`config.mk`:
```
export PLATFORM = asap7
export DESIGN_NAME = taxi_fare
export DESIGN_NICKNAME = d
export VERILOG_FILES = /design/src/rtl/taxi_pkg.sv /design/src/rtl/taxi_mark_counter.sv /design/src/rtl/taxi_fare.sv
export SDC_FILE = /design/constraint.sdc
export NUM_CORES = 1
export LEC_CHECK = 0
export BUFFER_PORTS_ARGS = -buffer_cell BUFx4_ASAP7_75t_R
export CAP_MARGIN = 40
export CORE_MARGIN = 1.2
export CORE_UTILIZATION = 55
export CORNER = TC
export CTS_CLUSTER_DIAMETER = 30
export DETAILED_ROUTE_END_ITERATION = 16
export PLACE_DENSITY_LB_ADDON = 0.25
export SKIP_LAST_GASP = 1
export SYNTH_ARGS = -nofsm -noshare
export SYNTH_HDL_FRONTEND = slang
export SYNTH_SLANG_ARGS = --single-unit
```
`constraint.sdc`:
```
# times in ps, capacitances in fF
create_clock -name clk -period 1030 [get_ports clk]
set_clock_uncertainty 5 [all_clocks]
set_input_delay 51.5 -clock clk [delete_from_list [all_inputs] [get_ports clk]]
set_output_delay 51.5 -clock clk [all_outputs]
set_load 0.5 [all_outputs]
```
`src/rtl/taxi_pkg.sv`:
```
// Shared fare-meter definitions: FSM state encoding, default tariff constants
// and the saturating fare accumulator used by the top level.
package taxi_pkg;

  typedef enum logic [1:0] {
    ST_IDLE = 2'd0,
    ST_RUN  = 2'd1,
    ST_HOLD = 2'd2,
    ST_DONE = 2'd3
  } fare_state_e;

  localparam int unsigned DEF_BASE_FARE = 1300;
  localparam int unsigned DEF_BASE_DIST = 3000;
  localparam int unsigned DEF_STEP_DIST = 500;
  localparam int unsigned DEF_STEP_LOW  = 100;
  localparam int unsigned DEF_STEP_HIGH = 150;
  localparam int unsigned DEF_FAR_DIST  = 10000;
  localparam int unsigned DEF_WAIT_STEP = 6000;
  localparam int unsigned DEF_WAIT_FEE  = 50;
  localparam int unsigned DEF_FARE_MAX  = 999999;

  // Two extra headroom bits so the sum can never wrap before it is clamped.
  function automatic logic [31:0] sat_add(input logic [31:0] fare,
                                          input logic [31:0] inc_a,
                                          input logic [31:0] inc_b,
                                          input logic [31:0] ceiling);
    logic [33:0] sum;
    sum = {2'b00, fare} + {2'b00, inc_a} + {2'b00, inc_b};
    return (sum > {2'b00, ceiling}) ? ceiling : sum[31:0];
  endfunction

endpackage

```
`src/rtl/taxi_mark_counter.sv`:
```
// Tracks the next billing threshold for one cumulative input (distance or wait):
// compares, advances one step per billed crossing, and slides past paused spans.
module taxi_mark_counter
  import taxi_pkg::*;
#(
  parameter int unsigned MARK_OFFSET  = DEF_BASE_DIST + DEF_STEP_DIST,
  parameter int unsigned LIMIT_OFFSET = DEF_FAR_DIST,
  parameter int unsigned STEP         = DEF_STEP_DIST,
  parameter int unsigned FEE_NEAR     = DEF_STEP_LOW,
  parameter int unsigned FEE_FAR      = DEF_STEP_HIGH
) (
  input  logic        clk,
  input  logic        rst,
  input  logic [31:0] value_i,
  input  logic        load_i,
  input  logic        bill_i,
  input  logic        capture_i,
  input  logic        resume_i,
  output logic [31:0] fee_o
);

  localparam logic [31:0] MARK_W  = 32'(MARK_OFFSET);
  localparam logic [31:0] LIMIT_W = 32'(LIMIT_OFFSET);
  localparam logic [31:0] STEP_W  = 32'(STEP);
  localparam logic [31:0] NEAR_W  = 32'(FEE_NEAR);
  localparam logic [31:0] FAR_W   = 32'(FEE_FAR);

  logic [31:0] mark_q, mark_d;
  logic [31:0] limit_q, limit_d;
  logic [31:0] cap_q, cap_d;
  logic [31:0] shift;
  logic        hit;
  logic        advance;

  assign hit     = value_i >= mark_q;
  assign advance = bill_i && hit;
  assign shift   = value_i - cap_q;

  // The limit moves with the mark, so the near/far decision stays relative to trip start.
  assign fee_o = advance ? ((mark_q <= limit_q) ? NEAR_W : FAR_W) : '0;

  always_comb begin
    // NOTE: every next-state variable gets its hold value first, so no path leaves it unassigned and no latch is inferred.
    mark_d  = mark_q;
    limit_d = limit_q;
    cap_d   = cap_q;
    if (load_i) begin
      mark_d  = value_i + MARK_W;
      limit_d = value_i + LIMIT_W;
    end else if (resume_i) begin
      mark_d  = mark_q + shift;
      limit_d = limit_q + shift;
    end else if (advance) begin
      mark_d  = mark_q + STEP_W;
    end
    if (capture_i) cap_d = value_i;
  end

  always_ff @(posedge clk or posedge rst) begin
    if (rst) begin
      mark_q  <= '0;
      limit_q <= '0;
      cap_q   <= '0;
    end else begin
      mark_q  <= mark_d;
      limit_q <= limit_d;
      cap_q   <= cap_d;
    end
  end

endmodule

```
`src/rtl/taxi_fare.sv`:
```
// Taxi meter: trip FSM driven by the start button edge and pause level,
// accumulating distance and waiting charges into a saturating fare register.
module taxi_fare
  import taxi_pkg::*;
#(
  parameter int unsigned BASE_FARE = DEF_BASE_FARE,
  parameter int unsigned BASE_DIST = DEF_BASE_DIST,
  parameter int unsigned STEP_DIST = DEF_STEP_DIST,
  parameter int unsigned STEP_LOW  = DEF_STEP_LOW,
  parameter int unsigned STEP_HIGH = DEF_STEP_HIGH,
  parameter int unsigned FAR_DIST  = DEF_FAR_DIST,
  parameter int unsigned WAIT_STEP = DEF_WAIT_STEP,
  parameter int unsigned WAIT_FEE  = DEF_WAIT_FEE,
  parameter int unsigned FARE_MAX  = DEF_FARE_MAX
) (
  input  logic        clk,
  input  logic        rst,
  input  logic        start,
  input  logic        pause,
  input  logic [31:0] distance,
  input  logic [31:0] wait_time,
  output logic [31:0] money,
  output logic [1:0]  fare_state
);

  localparam logic [31:0] FARE_MAX_W = 32'(FARE_MAX);
  localparam logic [31:0] BASE_W     = (BASE_FARE > FARE_MAX) ? FARE_MAX_W : 32'(BASE_FARE);

  fare_state_e state_q, state_d;
  logic        start_q;
  logic        start_edge;
  logic        enter_run, capture, resume, bill;
  logic [31:0] money_q, money_d;
  logic [31:0] dist_fee, wait_fee;

  assign start_edge = start && !start_q;

  taxi_mark_counter #(
    .MARK_OFFSET (BASE_DIST + STEP_DIST),
    .LIMIT_OFFSET(FAR_DIST),
    .STEP        (STEP_DIST),
    .FEE_NEAR    (STEP_LOW),
    .FEE_FAR     (STEP_HIGH)
  ) u_dist (
    .clk      (clk),
    .rst      (rst),
    .value_i  (distance),
    .load_i   (enter_run),
    .bill_i   (bill),
    .capture_i(capture),
    .resume_i (resume),
    .fee_o    (dist_fee)
  );

  // Waiting is billed at a flat rate, so both fee slots carry the same value.
  taxi_mark_counter #(
    .MARK_OFFSET (WAIT_STEP),
    .LIMIT_OFFSET(0),
    .STEP        (WAIT_STEP),
    .FEE_NEAR    (WAIT_FEE),
    .FEE_FAR     (WAIT_FEE)
  ) u_wait (
    .clk      (clk),
    .rst      (rst),
    .value_i  (wait_time),
    .load_i   (enter_run),
    .bill_i   (bill),
    .capture_i(capture),
    .resume_i (resume),
    .fee_o    (wait_fee)
  );

  always_comb begin
    state_d   = state_q;
    enter_run = 1'b0;
    capture   = 1'b0;
    resume    = 1'b0;
    bill      = 1'b0;
    case (state_q)
      ST_IDLE, ST_DONE: begin
        if (start_edge) begin
          state_d   = ST_RUN;
          enter_run = 1'b1;
        end
      end
      ST_RUN: begin
        if (start_edge) begin
          state_d = ST_DONE;
        end else if (pause) begin
          state_d = ST_HOLD;
          capture = 1'b1;
        end else begin
          bill = 1'b1;
        end
      end
      ST_HOLD: begin
        if (start_edge) begin
          state_d = ST_DONE;
        end else if (!pause) begin
          state_d = ST_RUN;
          resume  = 1'b1;
        end
      end
      default: state_d = ST_IDLE;
    endcase
  end

  always_comb begin
    money_d = money_q;
    if (enter_run)  money_d = BASE_W;
    else if (bill)  money_d = sat_add(money_q, dist_fee, wait_fee, FARE_MAX_W);
  end

  always_ff @(posedge clk or posedge rst) begin
    if (rst) begin
      state_q <= ST_IDLE;
      start_q <= 1'b0;
      money_q <= '0;
    end else begin
      // NOTE: non-blocking updates let every register see the pre-edge values of the others.
      state_q <= state_d;
      start_q <= start;
      money_q <= money_d;
    end
  end

  assign money      = money_q;
  assign fare_state = state_q;

endmodule

```
==> results.sh, run 1 <==
export IMPL_status="completed"
export IMPL_final_cell_area_um2=356
export IMPL_totalWireLength_um=7500
export IMPL_r2r_cells=27
export IMPL_clkTransAtPathRegs_ps=15
export IMPL_yosysTopAreaCellShare_pct=20.8
export IMPL_grt_max_degree=98
export IMPL_cap_violations=0
export IMPL_switching_share_pct=43.1
export IMPL_critical_path_endpoint_type="register"
export IMPL_fmax_mhz=987
export IMPL_intPower_mw=1.91
export IMPL_num_vias=25300
export IMPL_clockRootBuffer="BUFx8"
export IMPL_die_y_um=27
export IMPL_fin_cells=2993
export IMPL_clock_path_buffers=2
export IMPL_io_pins=102
export IMPL_syn_avg_cell_area_um2=0.128
export IMPL_drc=0
export IMPL_setup_worst_path_class="reg -> reg"
export IMPL_crit_fanout=9
export IMPL_synth_xor_xnor_area_share_pct=17.4
export IMPL_placed_cells=2908
export IMPL_ant_nets=0
export IMPL_finalSetupTns_ps=0
export IMPL_power_switching_mw=1.44
export IMPL_clock_latency_ps=85
export IMPL_async_reset_ff_share_pct=100
export IMPL_synth_warnings=1
export IMPL_initial_core_util_pct=55.9
export IMPL_hold_path_class="in -> reg"
export IMPL_cts_tree="built"
export IMPL_netlist_area_um2=333
export IMPL_relSlewSlack_pct=14.1
export IMPL_antenna_cells=0
export IMPL_critPathTopFamily="adder cells"
export IMPL_grt_first_pass_wirelength_um=11700
export IMPL_hpwl_um=5520
export IMPL_area_delta_synth_final_pct=6.89
export IMPL_synthAdderAreaFrac_pct=6.76
export IMPL_synth_seq_cells=183
export IMPL_p_seq_share_pct=16.0
export IMPL_p_per_area_nw_per_um2=9420
export IMPL_drtIter0Drc=727
export IMPL_crit_top_cell="MAJx2"
export IMPL_nNetsFinal=2914
export IMPL_gp_congestion=0.588
export IMPL_fin_crit_ps=1013
export IMPL_ys_dominant_reg_cell="DFFASRHQNx1"
export IMPL_leakage_nw=263
export IMPL_synth_compound_area_share_pct=28.1
export IMPL_die_area_um2=729
export IMPL_routedWlPerCell_um=2.51
export IMPL_cts_resized_gates=0
export IMPL_crit_end="money[9]$_DFFE_PP0P_"
export IMPL_routed_via_density=8.45
export IMPL_synthTopCellsByArea="DFFASRHQNx1 21%, XNOR2x2 10%, XOR2x2 6.8%, AO21x1 5.1%, OA21x2 4.9%"
export IMPL_r2r_slack_ps=17
export IMPL_ys_types=45
export IMPL_grt_usage_pct=12.2
export IMPL_rows=90
export IMPL_cts_buffers=17
export IMPL_worstSetupStartpoint="u_wait.mark_q[0]$_DFFE_PP0P_"
export IMPL_layout_drive_gt1_share_pct=43.0
export IMPL_clkSinkCount=183
export IMPL_hold_viol=0
export IMPL_ir_drop_mv=2.85
export IMPL_path_depth=27
export IMPL_io_buffers=89
export IMPL_synth_area_leader_cell="DFFASRHQNx1"
export IMPL_clkPwrFrac_pct=6.8
export IMPL_period_share_pct=98.3
export IMPL_seq_area_frac_synth_pct=20.8
export IMPL_path_buf_inv=2
export IMPL_critical_path_arrival_ps=1064
export IMPL_critPathLaunchType="register"
export IMPL_fp_dieW_um=27
export IMPL_final_util_pct=59.7
export IMPL_worstReg2RegStart="u_wait.mark_q[0]$_DFFE_PP0P_"
export IMPL_postPlaceCellArea_um2=344
export IMPL_grt_pass1_vias=22800
export IMPL_rsz0062_at_grt="false"
export IMPL_critical_path_max_stage_delay_ps=102
export IMPL_setup_viol_count_final=0
export IMPL_tightest_slew_ps=275
export IMPL_rr_endpoint="money[9]$_DFFE_PP0P_"
export IMPL_core_region_area_um2=596
export IMPL_maxSlewViolCount=0
export IMPL_postSynthCellCount=2608
export IMPL_firstDrtPassIters=4
export IMPL_combPwrFrac_pct=77.2
export IMPL_globalRouteOverflowTotal=0
export IMPL_synth_comb_area_leader="compound AO/OA/AOI/OAI gates"
export IMPL_critPathSlowestCell="FAx1"
export IMPL_synthSimpleGateAreaFrac_pct=20.2
export IMPL_cp_required_ps=1081
export IMPL_htreeDepth=4
-- routing by layer --
metal	global-route usage, %	part of all wire, %	vias to the layer above	routed length (µm)
M6	0	0.067	0	5
M2	27.6	35	14300	2660
M5	2.39	2.2	4	163
M7	0	0	-	0
M4	2.32	9.4	151	703
M3	26.7	53	1607	3970
M1	-	-	9237	-
-- repair_timing --
| action | in CTS | in global routing |
|---|---|---|
| hold buffers | 48 | 3 |
| setup endpoints to repair | 0 | 1 |
| setup buffers | 0 | 2 |
| hold endpoints to repair | 55 | 3 |
-- metrics by stage --
stage / total power [mW] / hold WS, ps / worst slack (ps)
6_report: 3.35 / 6.90 / 17.1
5_1_grt: 3.47 / 0.985 / 0.486
4_1_cts: 3.34 / 0.0820 / 27.0
3_5_place_dp: 3.10 / 52.4 / 25.2
3_3_place_gp: 3.07 / 52.9 / 42.3
2_1_floorplan: 2.88 / 36.1 / 41.6
-- kinds of logic (layout without fill, tap and decap cells) --
group,Yosys count,count (layout)
compound gates,791,791
simple gates,739,739
buf+inv,387,399
xor+xnor,360,360
flops,183,183
fa+ha+maj,146,146
other cells,2,195
-- cells in the mapped netlist, types with 12 or more instances --
cell,count
OA22x2,14
MAJx2,100
OR4x1,22
OR3x1,97
AOI22x1,15
NOR2x1,68
AO21x1,194
NAND2x1,157
FAx1,46
BUFx3,12
AO221x1,48
XOR2x2,142
OA211x2,118
OA31x2,15
AO32x1,21
OAI22x1,14
BUFx2,162
AND4x1,40
XNOR2x2,214
DFFASRHQNx1,183
AO22x1,32
AND2x2,145
AND3x1,110
INVx1,210
NOR3x1,13
OA21x2,160
OR2x2,74
OAI21x1,56
AO211x2,12
AOI21x1,48
AOI211x1,13
-- worst register-to-register path, stage by stage (launching register included) --
cell	delay, ps
DFFASRHQNx1	69
OR2x2	30
MAJx2	29
MAJx2	29
MAJx2	30
MAJx2	29
MAJx2	28
AO221x1	31
AO21x1	24
MAJx2	29
MAJx2	29
MAJx2	28
OA21x2	25
OA21x2	27
OAI21x1	16
INVx1	24
FAx1	102
XNOR2x2	45
INVx1	17
OA31x2	28
MAJx2	31
MAJx2	40
OR4x1	50
XNOR2x1	25
OA211x2	40
OR3x1	55
OA211x2	56
OAI22x1	14
-- cell usage in the layout, fill, tap and decap left out, types with 74 or more instances in the layout --
cell	n
OA21x2	160
OR3x1	97
TIEHIx1	183
INVx1	209
BUFx4	89
AO21x1	193
MAJx2	100
DFFASRHQNx1	183
XOR2x2	142
XNOR2x2	214
OA211x2	118
OR2x2	74
AND2x2	145
NAND2x1	157
AND3x1	110
-- worst min-delay path by stage --
stage	slack, ps	cells after the start	endpoint	startpoint
after floorplan	36	0	start_q$_DFF_PP0_	start
after global placement	53	1	money[3]$_DFFE_PP0P_	money[3]$_DFFE_PP0P_
after detailed placement	52	1	money[1]$_DFFE_PP0P_	money[1]$_DFFE_PP0P_
after CTS	0.08	2	u_dist.cap_q[27]$_DFFE_PP0P_	distance[27]
after global routing	1	2	u_dist.cap_q[24]$_DFFE_PP0P_	distance[24]
final	7	3	start_q$_DFF_PP0_	start
-- power groups by stage --
stage / clock network [mW] / logic [mW] / registers, mW
5_1_grt: 0.237 / 2.68 / 0.546
4_1_cts: 0.230 / 2.57 / 0.534
3_3_place_gp: 0 / 2.53 / 0.536
2_1_floorplan: 0 / 2.43 / 0.453
3_5_place_dp: 0 / 2.56 / 0.538
6_report: 0.228 / 2.59 / 0.535
-- cell type report --
cell class                 instances  area [µm²]
inverter                         210        9.23
clock inverter                    13        1.79
fill                            3125         240
multi-input combinational       2036         241
tap                              180        5.25
timing repair buffer             157        15.0
sequential                       183        69.4
tie                              195        8.53
clock buffer                      19        5.66
-- sequential cells by signal (all words and copies together) (netlist names) --
signal	count
fare_state	2
money	20
start_q	1
u_dist.cap_q	32
u_wait.cap_q	32
u_wait.mark_q	32
u_dist.mark_q	32
u_dist.limit_q	32
Note: power is estimated with default switching activity, not from simulation.
==> run 2: changes to the inputs <==
--- a/config.mk
+++ b/config.mk
@@ -5,6 +5,7 @@
 export SDC_FILE = /design/constraint.sdc
 export NUM_CORES = 1
 export LEC_CHECK = 0
+export ABC_AREA = 1
 export BUFFER_PORTS_ARGS = -buffer_cell BUFx4_ASAP7_75t_R
 export CAP_MARGIN = 40
 export CORE_MARGIN = 1.2
@@ -13,6 +14,7 @@
 export CTS_CLUSTER_DIAMETER = 30
 export DETAILED_ROUTE_END_ITERATION = 16
 export PLACE_DENSITY_LB_ADDON = 0.25
+export SKIP_CTS_REPAIR_TIMING = 1
 export SKIP_LAST_GASP = 1
 export SYNTH_ARGS = -nofsm -noshare
 export SYNTH_HDL_FRONTEND = slang
==> run 2 against run 1 <==
  * Wire length is 5.8% higher
  * Final area increased by 7.8%
  * Clock-buffer cell count fell by 2
  * Critical path type unchanged
  * Critical path depth rose by 1
  * Core utilization up 0.35 points
  * Area after synthesis rose by 7.5%
  * Maximum frequency is 16% higher
  * Synthesized cell count up 20%
  * Largest cell class unchanged
  * Via count grew 7.1%
  * Final cell count increased by 20%
  * Hold slack worse by 1.7 ps
==> results.sh, run 2 <==
export IMPL_die_y_um=27.9
export IMPL_ant_nets=0
export IMPL_ys_dominant_reg_cell="DFFASRHQNx1"
export IMPL_rows=93
export IMPL_fmax_mhz=1140
export IMPL_yosysTopAreaCellShare_pct=19.4
export IMPL_totalWireLength_um=7940
export IMPL_postSynthCellCount=3125
export IMPL_setup_viol_count_final=0
export IMPL_routedWlPerCell_um=2.20
export IMPL_cts_tree="built"
export IMPL_critPathLaunchType="register"
export IMPL_firstDrtPassIters=4
export IMPL_use_m4_pct=2.57
export IMPL_hold_path_class="in -> reg"
export IMPL_fp_dieW_um=27.9
export IMPL_synth_commonest_cells="453 x INVx1, 302 x NOR2x1, 296 x AO21x1, 289 x NAND2x1, 215 x AND2x2"
export IMPL_grt_first_pass_wirelength_um=12400
export IMPL_setup_worst_path_class="reg -> reg"
export IMPL_io_buffers=89
export IMPL_clock_path_buffers=2
export IMPL_clockRootBuffer="BUFx8"
export IMPL_netlist_area_um2=358
export IMPL_syn_avg_cell_area_um2=0.115
export IMPL_layout_drive_gt1_share_pct=26.8
export IMPL_htreeDepth=4
export IMPL_clock_latency_ps=85
export IMPL_routed_via_density=7.52
export IMPL_grt_busiest_layer="M2"
export IMPL_initial_core_util_pct=56.0
export IMPL_cap_violations=0
export IMPL_clkSinkCount=183
export IMPL_drc=0
export IMPL_gp_congestion=0.604
export IMPL_finalSetupTns_ps=0
export IMPL_nNetsFinal=3470
export IMPL_drtIter0Drc=448
export IMPL_clkTransAtPathRegs_ps=18
export IMPL_layout_commonest_cell="INVx1"
export IMPL_tightest_slew_ps=255
export IMPL_cts_buffers=17
export IMPL_hold_viol=0
export IMPL_critical_path_endpoint_type="register"
export IMPL_num_vias=27100
export IMPL_critical_path_arrival_ps=929
export IMPL_grtUsagem2_pct=29.2
export IMPL_fin_crit_ps=876
export IMPL_grtUsagem3_pct=25.6
export IMPL_grt_usage_pct=12.3
export IMPL_die_area_um2=779
export IMPL_final_cell_area_um2=384
export IMPL_cp_required_ps=1083
export IMPL_io_pins=102
export IMPL_hpwl_um=6180
export IMPL_synthTopCellsByArea="DFFASRHQNx1 19%, XOR2x2 9.3%, NOR2x1 7.4%, AO21x1 7.2%, NAND2x1 7.1%"
export IMPL_relSlewSlack_pct=20.3
export IMPL_critPathSlowestCell="FAx1"
export IMPL_synth_seq_cells=183
export IMPL_most_common_layout_cells="450 x INVx1, 302 x NOR2x1, 296 x AO21x1"
export IMPL_synth_area_leader_cell="DFFASRHQNx1"
export IMPL_period_share_pct=85.0
export IMPL_maxSlewViolCount=0
export IMPL_grt_max_degree=137
export IMPL_nFillCells=3520
export IMPL_rsz0062_at_grt="false"
export IMPL_critical_path_max_stage_delay_ps=97
export IMPL_synth_warnings=1
export IMPL_grt_pass1_vias=24700
export IMPL_seq_area_frac_synth_pct=19.4
export IMPL_synth_most_common_cell="INVx1"
export IMPL_status="completed"
export IMPL_crit_fanout=7
export IMPL_globalRouteOverflowTotal=0
export IMPL_ys_types=48
export IMPL_area_delta_synth_final_pct=7.21
export IMPL_postPlaceCellArea_um2=371
export IMPL_antenna_cells=0
export IMPL_core_region_area_um2=639
export IMPL_async_reset_ff_share_pct=100
run 2: cell count changes after synthesis, sizes merged, moves of 58 or more:
cell,change
OR2,-59
MAJ,-70
NAND2,+142
OA21,-58
XNOR2,-163
XOR2,+70
INV,+274
AOI21,+136
OA211,-104
NOR2,+243
OAI21,+137
AO21,+106
AND2,+72
run 2: logic make-up (layout without fill, tap and decap cells):
family,Yosys count,in the layout,share of synthesized area [%]
buffers and inverters,633,684,9.71
XOR/XNOR,267,267,12.0
other,2,195,0.0244
AO/OA/AOI/OAI,915,915,27.9
AND/OR/NAND/NOR,1049,1049,27.2
adder cells (fa/ha/maj),76,76,3.72
flip-flops,183,183,19.4
run 2: stage by stage:
stage	util (%)	setup slack, ps	hold slack (ps)	cells
detailed placement	58.2	156	54.1	3508
finish	60.1	154	5.19	3602
floorplan	-	240	36.1	3318
global placement	58.1	167	54.2	3506
CTS	59.4	156	-36.5	3540
global route	60.1	118	0.0368	3602
run 2: worst paths after layout:
check | startpoint | depth (start not counted) | slack, ps | endpoint
worst min-delay path | distance[14] | 2 | 5 | u_dist.cap_q[14]$_DFFE_PP0P_
worst max-delay path | u_wait.mark_q[7]$_DFFE_PP0P_ | 28 | 154 | money[0]$_DFFE_PP0P_
worst max register to register | u_wait.mark_q[7]$_DFFE_PP0P_ | 28 | 154 | money[0]$_DFFE_PP0P_
worst min register to register | money[0]$_DFFE_PP0P_ | 1 | 54 | money[0]$_DFFE_PP0P_
max in group asynchronous | rst | 5 | 835 | money[13]$_DFFE_PP0P_
min in group asynchronous | rst | 4 | 15 | u_wait.mark_q[1]$_DFFE_PP0P_
run 2: layer usage:
layer,wire [µm],vias up
M6,0,2
M7,2,-
M3,4010,1579
M1,-,10300
M5,148,2
M2,2900,15100
M4,871,120
run 2: final cells by class:
class	instances	area, µm²	area share, %
tie	195	8.53	2.22
inverter	484	21.9	5.70
multi-input combinational	2307	254	66.1
timing repair buffer	168	15.7	4.10
sequential	183	69.4	18.1
clock inverter	15	2.39	0.623
tap	233	6.79	1.77
clock buffer	17	5.31	1.38
run 2: critical path: cells and delay by family, from the launching register on:
family / cells / cell delay, ps
compound gates: 11 / 240
simple gates: 9 / 227
xor+xnor: 3 / 108
fa+ha+maj: 1 / 97
flops: 1 / 86
buf+inv: 4 / 78
Power of run 2 is left out: the tool's default activity adds up to more than one toggle a clock period on the data nets, which glitch-free logic cannot reach.
